**config.mk**
```make
export PLATFORM = ihp-sg13g2
export DESIGN_NAME = mux2_16b
export DESIGN_NICKNAME = d
export VERILOG_FILES = /design/src/rtl/mux2_16b.sv
export SDC_FILE = /design/constraint.sdc
export NUM_CORES = 1
export LEC_CHECK = 0
export ABC_AREA = 1
export BUFFER_PORTS_ARGS = -buffer_cell sg13g2_buf_2
export CORE_UTILIZATION = 41
export DETAILED_ROUTE_END_ITERATION = 6
export GPL_ROUTABILITY_DRIVEN = 0
export PLACE_DENSITY = 0.78
export SYNTH_ARGS = -nofsm -noshare
export SYNTH_HDL_FRONTEND = slang
export SYNTH_SLANG_ARGS = --single-unit
```
**constraint.sdc**
```tcl
create_clock -name clk -period 1 [get_ports clk]
set_input_delay 0.3 -clock clk [delete_from_list [all_inputs] [get_ports clk]]
set_output_delay 0.3 -clock clk [all_outputs]
set_load 0.02 [all_outputs]
```
**src/rtl/mux2_16b.sv**
```systemverilog
// mux2_16b: 16-bit 2:1 word mux with a registered copy, registered select and saturating switch counter.
// Define MUX2_16B_PARITY_EN to add par_q, the even parity of Y_q.
module mux2_16b #(
  parameter int WIDTH = 16,
  parameter int CNT_W = 8
) (
  input  logic             clk,
  input  logic             rst_n,
  input  logic [WIDTH-1:0] A,
  input  logic [WIDTH-1:0] B,
  input  logic             control,
  output logic [WIDTH-1:0] Y,
  output logic [WIDTH-1:0] Y_q,
  output logic             sel_q,
  output logic [CNT_W-1:0] sw_cnt
`ifdef MUX2_16B_PARITY_EN
  ,
  output logic             par_q
`endif
);

  logic [WIDTH-1:0] w_y;
  logic             w_changed;
  logic             w_cnt_max;

  logic [WIDTH-1:0] r_y_q;
  logic             r_sel_q;
  logic [CNT_W-1:0] r_sw_cnt;

  // Ternary keeps an unknown select visible as X in simulation.
  assign w_y       = control ? B : A;
  assign w_changed = (control != r_sel_q);
  assign w_cnt_max = &r_sw_cnt;

  always_ff @(posedge clk) begin
    if (!rst_n) begin
      r_y_q    <= '0;
      r_sel_q  <= 1'b0;
      r_sw_cnt <= '0;
    end else begin
      r_y_q   <= w_y;
      r_sel_q <= control;
      if (w_changed && !w_cnt_max) begin
        r_sw_cnt <= r_sw_cnt + 1'b1;
      end
    end
  end

`ifdef MUX2_16B_PARITY_EN
  logic r_par_q;

  // Parity is taken from Y so it lines up with Y_q on the same edge.
  always_ff @(posedge clk) begin
    if (!rst_n) begin
      r_par_q <= 1'b0;
    end else begin
      r_par_q <= ^w_y;
    end
  end

  assign par_q = r_par_q;
`endif

  assign Y      = w_y;
  assign Y_q    = r_y_q;
  assign sel_q  = r_sel_q;
  assign sw_cnt = r_sw_cnt;

endmodule

```
**ihp-sg13g2_excerpts/config.mk**
```make
# From ihp-sg13g2/config.mk (excerpt)
# The design's config.mk overrides what is set with ?=.
export DONT_USE_CELLS += \
sg13g2_lgcp_1 \
sg13g2_sighold \
sg13g2_slgcp_1 \
sg13g2_dfrbp_2
export MIN_ROUTING_LAYER    ?= Metal2
export MAX_ROUTING_LAYER    ?= Metal5
```
**ihp-sg13g2_excerpts/tech.lef**
```lef
# From ihp-sg13g2/lef/sg13g2_tech.lef (excerpt)
LAYER Metal2
  TYPE ROUTING ;
  DIRECTION VERTICAL ;
  PITCH 0.48 ;
  WIDTH 0.20 ;
END Metal2
LAYER Metal3
  TYPE ROUTING ;
  DIRECTION HORIZONTAL ;
  PITCH 0.42 ;
  WIDTH 0.20 ;
END Metal3
LAYER Metal4
  TYPE ROUTING ;
  DIRECTION VERTICAL ;
  PITCH 0.48 ;
  WIDTH 0.20 ;
END Metal4
LAYER Metal5
  TYPE ROUTING ;
  DIRECTION HORIZONTAL ;
  PITCH 0.42 ;
  WIDTH 0.20 ;
END Metal5
# From ihp-sg13g2/lef/sg13g2_stdcell.lef (excerpt)
SITE CoreSite
  CLASS CORE ;
  SIZE 0.48 BY 3.78 ;
END CoreSite
```
**ihp-sg13g2_excerpts/setRC.tcl**
```tcl
# From ihp-sg13g2/setRC.tcl (excerpt)
# Resistance in kohm and capacitance in pF, per um of wire. Final timing uses extracted values instead.
set_layer_rc -layer Metal2 -resistance 2.53519E-03 -capacitance 1.69121E-04
set_layer_rc -layer Metal3 -resistance 1.54329E-03 -capacitance 1.82832E-04
set_layer_rc -layer Metal4 -resistance 6.31424E-04 -capacitance 1.66454E-04
set_layer_rc -layer Metal5 -resistance 6.84051E-04 -capacitance 8.57431E-05
set_wire_rc -signal -resistance 2.07259E-03 -capacitance 1.73072E-04
set_wire_rc -clock -resistance 2.48603E-03 -capacitance 1.44812E-04
```
**ihp-sg13g2_excerpts/cells.lib**
```liberty
/* An excerpt, not the whole library; the values are those that the flow read. Cells: for some kinds
   of gate, the type with the most instances after synthesis of run 1. Some cells of the worst setup
   path after layout of run 1 are included. Delay tables are given for some arcs of that path, cut
   to the rows and columns near its slews and loads. Of an arc's conditions, only those that set its
   delay on the path are kept. The other tables are samples, cut to their first index points. Other
   cells, attributes and tables are omitted. */
/* ihp-sg13g2/lib/sg13g2_stdcell_typ_1p20V_25C.lib */
library (sg13g2_stdcell_typ_1p20V_25C) {
  delay_model : table_lookup;
  capacitive_load_unit (1,pf);
  leakage_power_unit : "1pW";
  time_unit : "1ns";
  voltage_unit : "1V";
  nom_temperature : 25;
  nom_voltage : 1.2;
  operating_conditions (sg13g2_stdcell_typ_1p20V_25C) {
    process : 1;
    temperature : 25;
    voltage : 1.2;
  }
  power_lut_template (POWER_7x7ds1) {
    variable_1 : input_transition_time;
    variable_2 : total_output_net_capacitance;
  }
  lu_table_template (TIMING_DELAY_7x7ds1) {
    variable_1 : input_net_transition;
    variable_2 : total_output_net_capacitance;
  }
  power_lut_template (passive_POWER_7x1ds1) {
    variable_1 : input_transition_time;
  }
  cell (sg13g2_a21oi_2) {
    area : 14.5152;
    pin (Y) {
      direction : "output";
      function : "!((A1*A2)+B1)";
      max_capacitance : 0.6;
      timing () {
        related_pin : "A2";
        timing_sense : negative_unate;
        timing_type : combinational;
        cell_rise (TIMING_DELAY_7x7ds1) {
          index_1 ("0.0186, 0.0966");
          index_2 ("0.001, 0.0468");
          values ( \
            "0.0509954, 0.185723", \
            "0.0785486, 0.218856" \
          );
        }
      }
    }
    pin (A1) {
      direction : "input";
      capacitance : 0.00581304;
      rise_capacitance : 0.00575811;
      fall_capacitance : 0.00586796;
    }
    pin (A2) {
      direction : "input";
      capacitance : 0.00608028;
      rise_capacitance : 0.00617136;
      fall_capacitance : 0.0059892;
    }
    pin (B1) {
      direction : "input";
      capacitance : 0.00564011;
      rise_capacitance : 0.00578165;
      fall_capacitance : 0.00549856;
    }
  }
  cell (sg13g2_buf_2) {
    area : 9.072;
    pin (X) {
      direction : "output";
      function : "A";
      max_capacitance : 0.6;
      timing () {
        related_pin : "A";
        timing_sense : positive_unate;
        timing_type : combinational;
        cell_rise (TIMING_DELAY_7x7ds1) {
          index_1 ("0.0966, 0.174");
          index_2 ("0.001, 0.0468");
          values ( \
            "0.0935084, 0.164723", \
            "0.117733, 0.190429" \
          );
        }
      }
    }
    pin (A) {
      direction : "input";
      capacitance : 0.00261926;
      rise_capacitance : 0.002663;
      fall_capacitance : 0.00257552;
    }
  }
  cell (sg13g2_dfrbpq_1) {
    area : 48.9888;
    cell_leakage_power : 510.516;
    pin (Q) {
      direction : "output";
      function : "IQ";
      max_capacitance : 0.3;
    }
    pin (CLK) {
      direction : "input";
      capacitance : 0.00276968;
      rise_capacitance : 0.00296935;
      fall_capacitance : 0.00253673;
      internal_power () {
        rise_power (passive_POWER_7x1ds1) {
          index_1 ("0.0186, 0.0966, 0.174");
          values ( \
            "0.0110468, 0.0106605, 0.0106869" \
          );
        }
      }
    }
    pin (D) {
      direction : "input";
      capacitance : 0.00141962;
      rise_capacitance : 0.00140953;
      fall_capacitance : 0.00142972;
    }
    pin (RESET_B) {
      direction : "input";
      capacitance : 0.00508666;
      rise_capacitance : 0.00509659;
      fall_capacitance : 0.00507838;
    }
    ff (IQ,IQN) {
      clear : "RESET_B'";
      clocked_on : "CLK";
      next_state : "D";
    }
  }
  cell (sg13g2_dfrbpq_2) {
    area : 50.8032;
    pin (Q) {
      direction : "output";
      function : "IQ";
      max_capacitance : 0.6;
      timing () {
        related_pin : "CLK";
        timing_sense : non_unate;
        timing_type : rising_edge;
        cell_rise (TIMING_DELAY_7x7ds1) {
          index_1 ("0.0186, 0.0966, 0.174");
          index_2 ("0.001, 0.0468");
          values ( \
            "0.167479, 0.239245", \
            "0.205028, 0.276785", \
            "0.230715, 0.302456" \
          );
        }
      }
    }
    pin (CLK) {
      direction : "input";
      capacitance : 0.00277906;
      rise_capacitance : 0.00297907;
      fall_capacitance : 0.00254571;
    }
    pin (D) {
      direction : "input";
      capacitance : 0.00142328;
      rise_capacitance : 0.00141333;
      fall_capacitance : 0.00143324;
    }
    pin (RESET_B) {
      direction : "input";
      capacitance : 0.00513072;
      rise_capacitance : 0.00514108;
      fall_capacitance : 0.00512209;
    }
    ff (IQ,IQN) {
      clear : "RESET_B'";
      clocked_on : "CLK";
      next_state : "D";
    }
  }
  cell (sg13g2_inv_1) {
    area : 5.4432;
    cell_leakage_power : 63.0032;
    pin (Y) {
      direction : "output";
      function : "!(A)";
      max_capacitance : 0.3;
    }
    pin (A) {
      direction : "input";
      capacitance : 0.00286745;
      rise_capacitance : 0.0029192;
      fall_capacitance : 0.00281571;
    }
  }
  cell (sg13g2_nand3_1) {
    area : 9.072;
    cell_leakage_power : 87.1848;
    pin (Y) {
      direction : "output";
      function : "!(A*B*C)";
      max_capacitance : 0.3;
      timing () {
        related_pin : "C";
        timing_sense : negative_unate;
        timing_type : combinational;
        cell_fall (TIMING_DELAY_7x7ds1) {
          index_1 ("0.0186, 0.0966, 0.174");
          index_2 ("0.001, 0.0234");
          values ( \
            "0.0571511, 0.192513", \
            "0.0828929, 0.223763", \
            "0.099889, 0.250183" \
          );
        }
      }
    }
    pin (A) {
      direction : "input";
      capacitance : 0.00287977;
      rise_capacitance : 0.00291574;
      fall_capacitance : 0.0028438;
    }
    pin (B) {
      direction : "input";
      capacitance : 0.00300949;
      rise_capacitance : 0.00311491;
      fall_capacitance : 0.00290407;
    }
    pin (C) {
      direction : "input";
      capacitance : 0.00297917;
      rise_capacitance : 0.00310025;
      fall_capacitance : 0.00285809;
    }
  }
  cell (sg13g2_nor2_1) {
    area : 7.2576;
    cell_leakage_power : 82.9235;
    pin (Y) {
      direction : "output";
      function : "!(A+B)";
      max_capacitance : 0.3;
      internal_power () {
        related_pin : "B";
        rise_power (POWER_7x7ds1) {
          index_1 ("0.0186, 0.0966, 0.174");
          index_2 ("0.001, 0.0234");
          values ( \
            "0.00214703, 0.00254861", \
            "0.00206685, 0.00230515", \
            "0.00221496, 0.00228389" \
          );
        }
      }
    }
    pin (A) {
      direction : "input";
      capacitance : 0.00304068;
      rise_capacitance : 0.00301218;
      fall_capacitance : 0.00306918;
    }
    pin (B) {
      direction : "input";
      capacitance : 0.00291906;
      rise_capacitance : 0.00299277;
      fall_capacitance : 0.00284534;
    }
  }
  cell (sg13g2_xor2_1) {
    area : 14.5152;
    pin (X) {
      direction : "output";
      function : "(A^B)";
      max_capacitance : 0.3;
      timing () {
        related_pin : "B";
        timing_sense : positive_unate;
        timing_type : combinational;
        when : "!A";
        cell_rise (TIMING_DELAY_7x7ds1) {
          index_1 ("0.0186, 0.0966");
          index_2 ("0.001, 0.0234");
          values ( \
            "0.0748588, 0.203347", \
            "0.106176, 0.236836" \
          );
        }
      }
    }
    pin (A) {
      direction : "input";
      capacitance : 0.00574527;
      rise_capacitance : 0.00581365;
      fall_capacitance : 0.00567688;
    }
    pin (B) {
      direction : "input";
      capacitance : 0.00513561;
      rise_capacitance : 0.00521677;
      fall_capacitance : 0.00505445;
    }
  }
}
```
# The excerpt's cells in the synthesized netlist of run 1
# synth_cells_by_type
lib_cell	count	total_area_um2
nor2_1	53	384.7
dfrbpq_1	25	1224.7
nand3_1	12	108.9
inv_1	7	38.1
xor2_1	2	29.0
types not in the excerpt (12)	44	426.3
all cells	143	2211.7

# Cell delays on the worst setup path of the routed design of run 1
# Extracted parasitics: loads include the wires, and delays are computed at the effective capacitance, not at the whole load.
# layout_path_start
path_kind	reg2reg
launch_clk_at_ns	0.1956
# layout_path_arcs
lib_cell	arc	edge_in_out	wire_delay_in_ns	input_slew_ns	output_load_pF	arc_delay_ns
dfrbpq_2	CLK->Q	rise->rise	0.0000	0.0493	0.0067	0.1912
nand3_1	C->Y	rise->fall	0.0001	0.0291	0.0130	0.1336
nor3_2	A->Y	fall->rise	0.0002	0.1273	0.0138	0.1595
buf_2	A->X	rise->rise	0.0001	0.1223	0.0100	0.1156
xor2_1	B->X	rise->rise	0.0000	0.0355	0.0039	0.0981
nand3_1	A->Y	rise->fall	0.0000	0.0671	0.0070	0.0980
a21oi_2	A2->Y	fall->rise	0.0000	0.0851	0.0059	0.0895
# layout_path_end
t_arrival_ns	1.0818
required_time_ns	1.0715
path_slack_ns	-0.0103

==> Implementation_results.wiki, run 1 <==
{| class="wikitable"
! Metric !! Value
|-
| Clk pin slew, worst setup/hold paths || 0.05 ns
|-
| HP Class || primary input to flop
|-
| Tap cells || 0
|-
| Via count of the first global-routing pass || 1,447
|-
| Number of antenna violations at the first check in global routing || 0
|-
| Post-Route Hold Slack || 0.282 ns
|-
| First-pass GRT wire length || 9.61 mm
|-
| Register area share after synthesis || 55.4%
|-
| Final hold violation count || 0
|-
| Aggregate negative setup slack || -0.0103 ns
|-
| Final standard cell area without fillers || 3870 sq um
|-
| I/O pin count || 76
|-
| Diode count || 0
|-
| Remaining DRCs || 0
|-
| HPWL reported at the end of detailed placement || 4.89 mm
|-
| Power per Cell Area || 592 nW/um^2
|-
| Average detailed-routed wire length per instance || 21.2 microns
|-
| Top cells by area, synth || dfrbpq_1 55%, nor2_1 17%, nor3_1 7.0%, nand3_1 4.9%, xnor2_1 2.6%
|-
| Vias per std cell || 4.69
|-
| Yosys warning count || 1
|-
| Clock buffers created by TritonCTS || 5
|-
| Core Box Area || 5240 sq um
|-
| Overall die width || 108 microns
|-
| Filler cells || 228
|-
| Clock insertion delay at the later pin of the skew report || 0.20 ns
|-
| Synth top area share || 55.4%
|-
| Largest buffer count on any clock path || 2
|-
| Starting DRT DRC Count || 90
|-
| Max incr delay on CP || 0.19 ns
|-
| Residual antenna-violating net count after detailed routing || 0
|-
| Synth Instances || 143
|-
| Clock tree from TritonCTS || built
|-
| Number of cells on the critical path || 6
|-
| Classification of the worst setup path || flop to flop
|-
| Crit path max fanout || 3
|-
| Netlist Area Pre-Place || 2210 sq um
|-
| Data required, critical path || 1.07 ns
|-
| Achievable clock frequency || 990 MHz
|-
| Die area || 11,800 sq um
|-
| Final Cycle Share || 101%
|-
| Drt pass-1 iters || 4
|-
| GRT Total Usage || 7.22%
|-
| Violated checks || setup timing
|-
| Root cell of the clock tree || buf_4
|-
| Measured slew at the worst slew-check pin || 0.170 ns
|-
| Max-fanout violation count || 0
|-
| Hold depth || 3
|-
| Clock period minus worst slack || 1.01 ns
|-
| Total of flip-flops plus latches after synthesis || 25
|-
| Endpoints failing setup || 1
|-
| Area after detailed placement || 3440 sq um
|-
| Cell type group with the largest total delay on the critical path || simple AND/OR/NAND/NOR gates
|-
| Worst Reg2Reg Path Length in Cells || 6
|-
| Critical path endpoint category || flop
|-
| Rows || 19
|-
| Die Y || 108 microns
|-
| Cells traversed along the worst timing path || nand3_1 > nor3_2 > buf_2 > xor2_1 > nand3_1 > a21oi_2
|-
| Quantity of I/O buffers inserted on ports || 75
|-
| Data arrival at the endpoint of the critical path || 1.08 ns
|-
| Initial standard-cell utilization of the core || 42.2%
|-
| Via count of the routed design || 1,388
|-
| Layout cell share with drive strength beyond 1 || 47.6%
|-
| Leakage power figure || 119 nW
|-
| Worst slack at placement || -0.111 ns
|-
| Average size of a mapped cell || 15.5 sq um
|-
| Total length of routed wires || 6.26 mm
|-
| Cell taking the most area after synthesis || dfrbpq_1
|-
| Slowest stage cell, crit path || dfrbpq_2
|-
| Crit-path most repeated cell || nand3_1
|-
| Max transition margin || 93.2%
|-
| CP bufs+invs || 1
|-
| Final number of max-transition violations || 0
|-
| Num Clock Sinks || 25
|-
| Maximum capacitance violations || 0
|-
| Total congestion overflow after global routing || 0
|-
| Post-Route Skew || 0.00373 ns
|-
| Number of nets at the end of the flow || 330
|-
| H-tree levels || 2
|-
| Run status || complete, but fails checks
|-
| Post-route setup slack || -0.0103 ns
|-
| Layout-stage area growth over the synthesis result || 74.9%
|-
| Unrepaired setup endpoints after global routing || yes
|-
| Maximum ir drop on the vdd rail || 8.83 mV
|-
| Number of different library cells in the post-synthesis netlist || 17
|-
| Maximum number of pins on one net before global-route repair || 9
|-
| Type of origin of the critical path || flop
|}
==> worst reg2reg max path, stage delays in order (launching register included) <==
cell	delay, ns
dfrbpq_2	0.19
nand3_1	0.13
nor3_2	0.16
buf_2	0.12
xor2_1	0.10
nand3_1	0.10
a21oi_2	0.09
==> cell usage after synthesis <==
cell / count
xnor2_1: 4
nand3_1: 12
buf_8: 1
nor3_1: 17
tiehi: 1
nand4_1: 1
a21oi_1: 6
dfrbpq_1: 25
nand2_1: 6
nand2b_1: 1
nor3_2: 1
buf_1: 4
nor2_1: 53
xor2_1: 2
inv_1: 7
and2_1: 1
a22oi_1: 1
==> final cells by class <==
cell class,instances,area (sq um),share of cell area [%]
Timing Repair Buffer,126,1260,32.7
Clock inverter,3,16.3,0.422
Sequential cell,25,1230,31.8
Inverter,7,52.6,1.36
Clock buffer,5,72.6,1.88
Multi-Input combinational cell,105,1050,27.2
Tie cell,25,181,4.69
==> power by group <==
part	internal [mW]	switching, mW
combinational	0.212	0.238
sequential	1.41	0.0113
clock	0.194	0.223
==> routing by layer <==
metal	share of wire (%)	wire length, microns	global-route usage (%)	vias to the layer above
Metal2	59	3680	19.9	599
Metal1	-	-	-	764
Metal4	1.3	79	0	2
Metal5	0.11	7	0	-
Metal3	40	2490	10.3	23
==> what timing repair did <==
action                     4_1_cts  5_1_grt
hold buffers                     0        0
setup endpoints to repair       18       23
pin swaps                        5        8
resized for setup               43       15
setup buffers                    2        0
==> flip-flops by register name (all words and copies together) (netlist names) <==
signal / flops
Y_q: 16
sw_cnt: 8
sel_q: 1
==> kinds of logic (layout without fill, tap and decap cells) <==
kind of cell	after synthesis	in the layout	share of synthesized area, %
compound gates	7	7	2.95
buf+inv	12	141	4.10
xor+xnor	6	6	3.94
simple gates	92	92	33.3
flops	25	25	55.4
other cells	1	25	0.328
==> through the flow <==
stage               util [%]  power [mW]  std cells
CTS                     71.5        2.27        296
global placement        65.7        1.81        286
global route            73.8        2.38        296
detailed placement      65.7        1.81        286
floorplan                  -        1.63        167
finish                  73.8        2.29        296
==> placed cells by master (no fill, tap or decap), types with 2 or more instances in the layout <==
cell	instances
dfrbpq_2	3
nand2_1	5
dfrbpq_1	22
buf_4	6
buf_2	75
inv_1	8
xor2_1	2
xnor2_1	4
nand3_1	12
buf_1	40
nor2_1	11
nor2_2	42
buf_8	8
a21oi_1	5
buf_16	2
nor3_1	17
tiehi	25
==> final timing paths <==
kind | startpoint | to | slack (ns)
setup / recovery | sw_cnt[2] | sw_cnt[5] | -0.01
hold / removal | rst_n | sel_q | 0.28
setup reg to reg | sw_cnt[2] | sw_cnt[5] | -0.01
hold reg to reg | sw_cnt[4] | sw_cnt[4] | 0.33
No activity file was read; power rests on OpenSTA's default activity.
==> run 2, diff against run 1 <==
--- a/config.mk
+++ b/config.mk
@@ -7,10 +7,13 @@
 export LEC_CHECK = 0
 export ABC_AREA = 1
 export BUFFER_PORTS_ARGS = -buffer_cell sg13g2_buf_2
+export CAP_MARGIN = 40
+export CORE_MARGIN = 17
 export CORE_UTILIZATION = 41
 export DETAILED_ROUTE_END_ITERATION = 6
 export GPL_ROUTABILITY_DRIVEN = 0
 export PLACE_DENSITY = 0.78
+export SLEW_MARGIN = 20
 export SYNTH_ARGS = -nofsm -noshare
 export SYNTH_HDL_FRONTEND = slang
 export SYNTH_SLANG_ARGS = --single-unit
==> run 2 against run 1 <==
  * The run still ends with setup timing unresolved
  * Non-clock buffer count rose by 24
  * Critical path depth did not move
  * Worst setup slack got worse by 0.26 ns
  * Sequential power barely moved
  * Utilization rose by 15 points
  * Largest cell class unchanged
==> Implementation_results.wiki, run 2 (synthesis results as in run 1) <==
{| class="wikitable"
! Metric !! Value
|-
| Overall die width || 107 microns
|-
| Crit path max fanout || 5
|-
| Unrepaired setup endpoints after global routing || yes
|-
| H-tree levels || 2
|-
| Clk network pwr share || 17.5%
|-
| Number of antenna violations at the first check in global routing || 0
|-
| Root cell of the clock tree || buf_4
|-
| Average detailed-routed wire length per instance || 29.4 microns
|-
| Aggregate negative setup slack || -1.79 ns
|-
| Clock insertion delay at the later pin of the skew report || 0.20 ns
|-
| Num Clock Sinks || 25
|-
| Total congestion overflow after global routing || 0
|-
| Quantity of I/O buffers inserted on ports || 75
|-
| Final number of max-transition violations || 0
|-
| HP Class || primary input to flop
|-
| Initial standard-cell utilization of the core || 44.6%
|-
| Highest-count cells in the layout ignoring fill and taps || 66 x buf_2, 59 x buf_1, 48 x nor2_2
|-
| Die Y || 107 microns
|-
| Final Cycle Share || 127%
|-
| Endpoints failing setup || 20
|-
| Remaining DRCs || 0
|-
| Register share of total power || 58.0%
|-
| Achievable clock frequency || 788 MHz
|-
| Post-route setup slack || -0.269 ns
|-
| Post-layout util || 88.6%
|-
| Worst slack at placement || -0.135 ns
|-
| Cell internal power dissipation || 1.90 mW
|-
| GRT Total Usage || 9.00%
|-
| Critical path endpoint category || flop
|-
| Maximum number of pins on one net before global-route repair || 9
|-
| Data required, critical path || 1.06 ns
|-
| Via count of the routed design || 1,808
|-
| Run status || complete, but fails checks
|-
| Total length of routed wires || 9.41 mm
|-
| Drt pass-1 iters || 4
|-
| HPWL reported at the end of detailed placement || 4.85 mm
|-
| Residual antenna-violating net count after detailed routing || 0
|-
| Data arrival at the endpoint of the critical path || 1.33 ns
|-
| Overall power of the completed layout || 2.45 mW
|-
| Post-Route Skew || 0.00497 ns
|-
| Switching Share || 22.4%
|-
| Total placed cells including tap cells || 294
|-
| Post-Route Hold Slack || 0.293 ns
|-
| Vias per std cell || 5.65
|-
| Clock tree from TritonCTS || built
|-
| Clock period minus worst slack || 1.27 ns
|-
| Metal4 wire length || 1.03 mm
|-
| I/O pin count || 76
|-
| Power per Cell Area || 558 nW/um^2
|-
| Max transition margin || 90.4%
|-
| Most common cell after layout, fill and taps aside || buf_2
|-
| Number of nets at the end of the flow || 354
|-
| Die area || 11,500 sq um
|-
| Measured slew at the worst slew-check pin || 0.241 ns
|-
| Rows || 18
|-
| CP bufs+invs || 0
|-
| Max incr delay on CP || 0.20 ns
|-
| Metal3 wire len || 3.29 mm
|-
| Diode count || 0
|-
| Maximum capacitance violations || 0
|-
| Final hold violation count || 0
|-
| Hold wc startpoint || rst_n
|-
| Number of flip-flops in the largest register || 16
|-
| Power share of the combinational group || 24.5%
|-
| Final standard cell area without fillers || 4400 sq um
|-
| Core Box Area || 4960 sq um
|-
| Net Switching || 0.550 mW
|-
| Starting DRT DRC Count || 170
|-
| Final cell count without fillers || 320
|-
| First-pass GRT wire length || 11.0 mm
|-
| Layout-stage area growth over the synthesis result || 98.8%
|-
| Crit-path most repeated cell || nand3_1
|-
| Worst setup path startpoint || sw_cnt[2]
|-
| Classification of the worst setup path || flop to flop
|-
| Layout cell share with drive strength beyond 1 || 47.8%
|-
| Maximum ir drop on the vdd rail || 7.03 mV
|-
| Slowest stage cell, crit path || dfrbpq_2
|-
| Clk pin slew, worst setup/hold paths || 0.04 ns
|-
| Largest buffer count on any clock path || 2
|-
| Clock buffers created by TritonCTS || 5
|-
| Leakage power figure || 89.2 nW
|-
| Via count of the first global-routing pass || 1,584
|-
| Cells traversed along the worst timing path || nand3_1 > nor3_2 > nand3_1 > nand2_2 > nand3_1 > a21oi_1
|-
| Type of origin of the critical path || flop
|-
| Quantity of hold-fixing buffers added after cts || 0
|-
| Max-fanout violation count || 0
|-
| Violated checks || setup timing
|-
| Metal2 Routed Length || 5.04 mm
|-
| Area after detailed placement || 3520 sq um
|-
| Cell type group with the largest total delay on the critical path || simple AND/OR/NAND/NOR gates
|-
| Reg-to-Reg Start || sw_cnt[2]
|-
| Tap cells || 0
|}
[run 2: worst reg2reg max path, stage delays in order (launching register included)]
cell,delay (ns)
dfrbpq_2,0.20
nand3_1,0.17
nor3_2,0.20
nand3_1,0.19
nand2_2,0.12
nand3_1,0.14
a21oi_1,0.13
[run 2: layout make-up]
class,count,area (sq um)
Inverter,7,52.6
Fill cell,131,568
Sequential cell,25,1230
Multi-Input combinational cell,105,1070
Clock inverter,3,16.3
Tie cell,25,181
Timing Repair Buffer,150,1770
Clock buffer,5,72.6
[run 2: path summary, 6_finish.rpt]
path / to / cells after the start / slack, ns
worst min register to register: sw_cnt[6] / 2 / 0.37
worst min-delay path: sw_cnt[0] / 3 / 0.29
worst max-delay path: sw_cnt[4] / 6 / -0.27
worst max register to register: sw_cnt[4] / 6 / -0.27
[run 2: timing repair]
action                     4_1_cts  5_1_grt
resized for setup               61       25
setup buffers                   14        8
setup endpoints to repair       21       24
pin swaps                       21       19
[run 2: power by group through the flow]
stage / registers, mW / logic [mW] / clock network (mW)
2_1_floorplan: 1.48 / 0.154 / 0
3_3_place_gp: 1.44 / 0.381 / 0
3_5_place_dp: 1.44 / 0.388 / 0
4_1_cts: 1.42 / 0.509 / 0.413
5_1_grt: 1.42 / 0.638 / 0.476
6_report: 1.42 / 0.601 / 0.429
[run 2: layer usage]
| metal | up-vias | share of wire, % | global-route usage [%] |
|---|---|---|---|
| Metal1 | 812 | - | - |
| Metal2 | 849 | 54 | 26.4 |
| Metal3 | 143 | 35 | 10.9 |
| Metal4 | 4 | 11 | 0.809 |
| Metal5 | - | 0.45 | 0 |
==> run 3, diff against run 2 <==
--- a/config.mk
+++ b/config.mk
@@ -12,7 +12,7 @@
 export CORE_UTILIZATION = 41
 export DETAILED_ROUTE_END_ITERATION = 6
 export GPL_ROUTABILITY_DRIVEN = 0
-export PLACE_DENSITY = 0.78
+export PLACE_DENSITY = 0.77
 export SLEW_MARGIN = 20
 export SYNTH_ARGS = -nofsm -noshare
 export SYNTH_HDL_FRONTEND = slang
==> run 3 against run 2 <==
  * First-iteration DRC count is 51% lower
  * Sequential power hardly changed
  * Worst hold slack better by 0.0021 ns
  * The run still ends with setup timing unresolved
  * Clock power shrank 7.5%
  * Non-clock buffer count fell by 23
  * Clock skew is 0.0024 ns lower
  * Critical path type is now primary input to primary output
  * Flip-flop and latch count did not move
  * Largest cell class unchanged
  * Global-route usage down 1.8 points
  * Total power fell by 7.2%
==> Implementation_results.wiki, run 3 (synthesis results as in run 1) <==
{| class="wikitable"
! Metric !! Value
|-
| Run status || complete, but fails checks
|-
| Violated checks || setup timing
|-
| Filler cells || 225
|-
| Final cell count without fillers || 297
|-
| Total congestion overflow after global routing || 0
|-
| Classification of the worst setup path || primary input to primary output
|-
| Register share of total power || 62.5%
|-
| Total placed cells including tap cells || 286
|-
| Cells traversed along the worst timing path || buf_16 > buf_8 > nor2_1 > nor2_2 > buf_8
|-
| Maximum capacitance violations || 0
|-
| Remaining DRCs || 0
|-
| Measured slew at the worst slew-check pin || 0.212 ns
|-
| Num Clock Sinks || 25
|-
| Switching Share || 20.1%
|-
| Most common cell after layout, fill and taps aside || buf_2
|-
| Quantity of I/O buffers inserted on ports || 75
|-
| Layout cell share with drive strength beyond 1 || 46.5%
|-
| Clk network pwr share || 17.4%
|-
| Net Switching || 0.457 mW
|-
| First-pass GRT wire length || 8.99 mm
|-
| Average detailed-routed wire length per instance || 20.6 microns
|-
| Slowest stage cell, crit path || nor2_1
|-
| Critical path endpoint category || primary output
|-
| Clock period minus worst slack || 1.01 ns
|-
| Clk pin slew, worst setup/hold paths || 0.04 ns
|-
| Die area || 11,500 sq um
|-
| I/O pin count || 76
|-
| Clock buffers created by TritonCTS || 5
|-
| Overall die width || 107 microns
|-
| Tap cells || 0
|-
| Drt pass-1 iters || 4
|-
| Number of antenna violations at the first check in global routing || 0
|-
| Data arrival at the endpoint of the critical path || 0.71 ns
|-
| Number of flip-flops in the largest register || 16
|-
| Post-Route Skew || 0.00261 ns
|-
| Vias per std cell || 4.61
|-
| Maximum ir drop on the vdd rail || 3.60 mV
|-
| Layout-stage area growth over the synthesis result || 75.9%
|-
| Maximum number of pins on one net before global-route repair || 9
|-
| Diode count || 0
|-
| Flop2flop setup slack || 0.06 ns
|-
| Clock insertion delay at the later pin of the skew report || 0.19 ns
|-
| Root cell of the clock tree || buf_4
|-
| Achievable clock frequency || 988 MHz
|-
| Data required, critical path || 0.70 ns
|-
| HPWL reported at the end of detailed placement || 4.67 mm
|-
| Clock tree from TritonCTS || built
|-
| Crit path max fanout || 7
|-
| Unrepaired setup endpoints after global routing || yes
|-
| HP Class || primary input to flop
|-
| Cell internal power dissipation || 1.82 mW
|-
| Die Y || 107 microns
|-
| Final number of max-transition violations || 0
|-
| Post-layout util || 78.4%
|-
| Max incr delay on CP || 0.12 ns
|-
| Via count of the first global-routing pass || 1,365
|-
| Power per Cell Area || 585 nW/um^2
|-
| Starting DRT DRC Count || 84
|-
| Crit-path most repeated cell || buf_8
|-
| Post-Route Hold Slack || 0.295 ns
|-
| Core Box Area || 4960 sq um
|-
| Final Cycle Share || 101%
|-
| H-tree levels || 2
|-
| Final hold violation count || 0
|-
| Post-route setup slack || -0.0120 ns
|-
| Power share of the combinational group || 20.1%
|-
| Initial standard-cell utilization of the core || 44.6%
|-
| Max transition margin || 91.6%
|-
| Largest buffer count on any clock path || 2
|-
| Total length of routed wires || 6.11 mm
|-
| Leakage power figure || 96.6 nW
|-
| Number of nets at the end of the flow || 331
|-
| Highest-count cells in the layout ignoring fill and taps || 74 x buf_2, 43 x buf_1, 41 x nor2_2
|-
| Type of origin of the critical path || primary input
|-
| Max-fanout violation count || 0
|-
| Via count of the routed design || 1,370
|-
| Quantity of hold-fixing buffers added after cts || 0
|-
| Endpoints failing setup || 1
|-
| GRT Total Usage || 7.17%
|-
| Rows || 18
|-
| Residual antenna-violating net count after detailed routing || 0
|}
[run 3: worst paths after layout]
path | start | end | depth (start not counted)
setup / recovery | control | Y[3] | 5
hold / removal | rst_n | sw_cnt[1] | 3
setup reg to reg | sw_cnt[2] | sw_cnt[5] | 6
hold reg to reg | sw_cnt[4] | sw_cnt[4] | 2
[run 3: critical path, delay by kind of cell]
family,cells,cell delay [ns]
simple gates,2,0.18
buf+inv,3,0.23
[run 3: area by class of cell]
cell class	instances	area (sq um)	share of cell area, %
clock buffers	5	72.6	1.87
clock inverters	3	16.3	0.420
flip-flops and latches	25	1230	31.6
tie cells	25	181	4.66
repair buffers	127	1280	32.8
multi-input cells	105	1050	26.9
inverters	7	68.9	1.77
[run 3: routing by layer]
layer	track usage [%]	wire length [microns]	up-vias
Metal1	-	-	771
Metal2	20.4	3810	591
Metal3	9.51	2250	8
Metal4	0.170	55	0
Metal5	0	0	-
[run 3: power groups by stage]
stage	Sequential (mW)	Combinational (mW)	Clock, mW
final	1.42	0.458	0.397
after global routing	1.42	0.496	0.450
after CTS	1.42	0.411	0.415
after detailed placement	1.44	0.374	0
after global placement	1.44	0.370	0
after floorplan	1.48	0.154	0
[run 3: per-stage QoR]
step                worst slack (ns)  setup TNS [ns]  cell area, sq um  power [mW]
finish                       -0.0120         -0.0120              3890        2.28
global route                 -0.0530          -0.273              3890        2.37
CTS                         -0.00916         -0.0493              3690        2.25
detailed placement            -0.113           -2.11              3430        1.81
global placement              -0.106           -1.82              3430        1.81
floorplan                    -0.0603          -0.389              2470        1.63
[run 3: repair_timing]
action,4_1_cts,5_1_grt
setup buffers,0,3
resized for setup,33,23
endpoints found under the setup margin,17,23
pin swaps,1,6
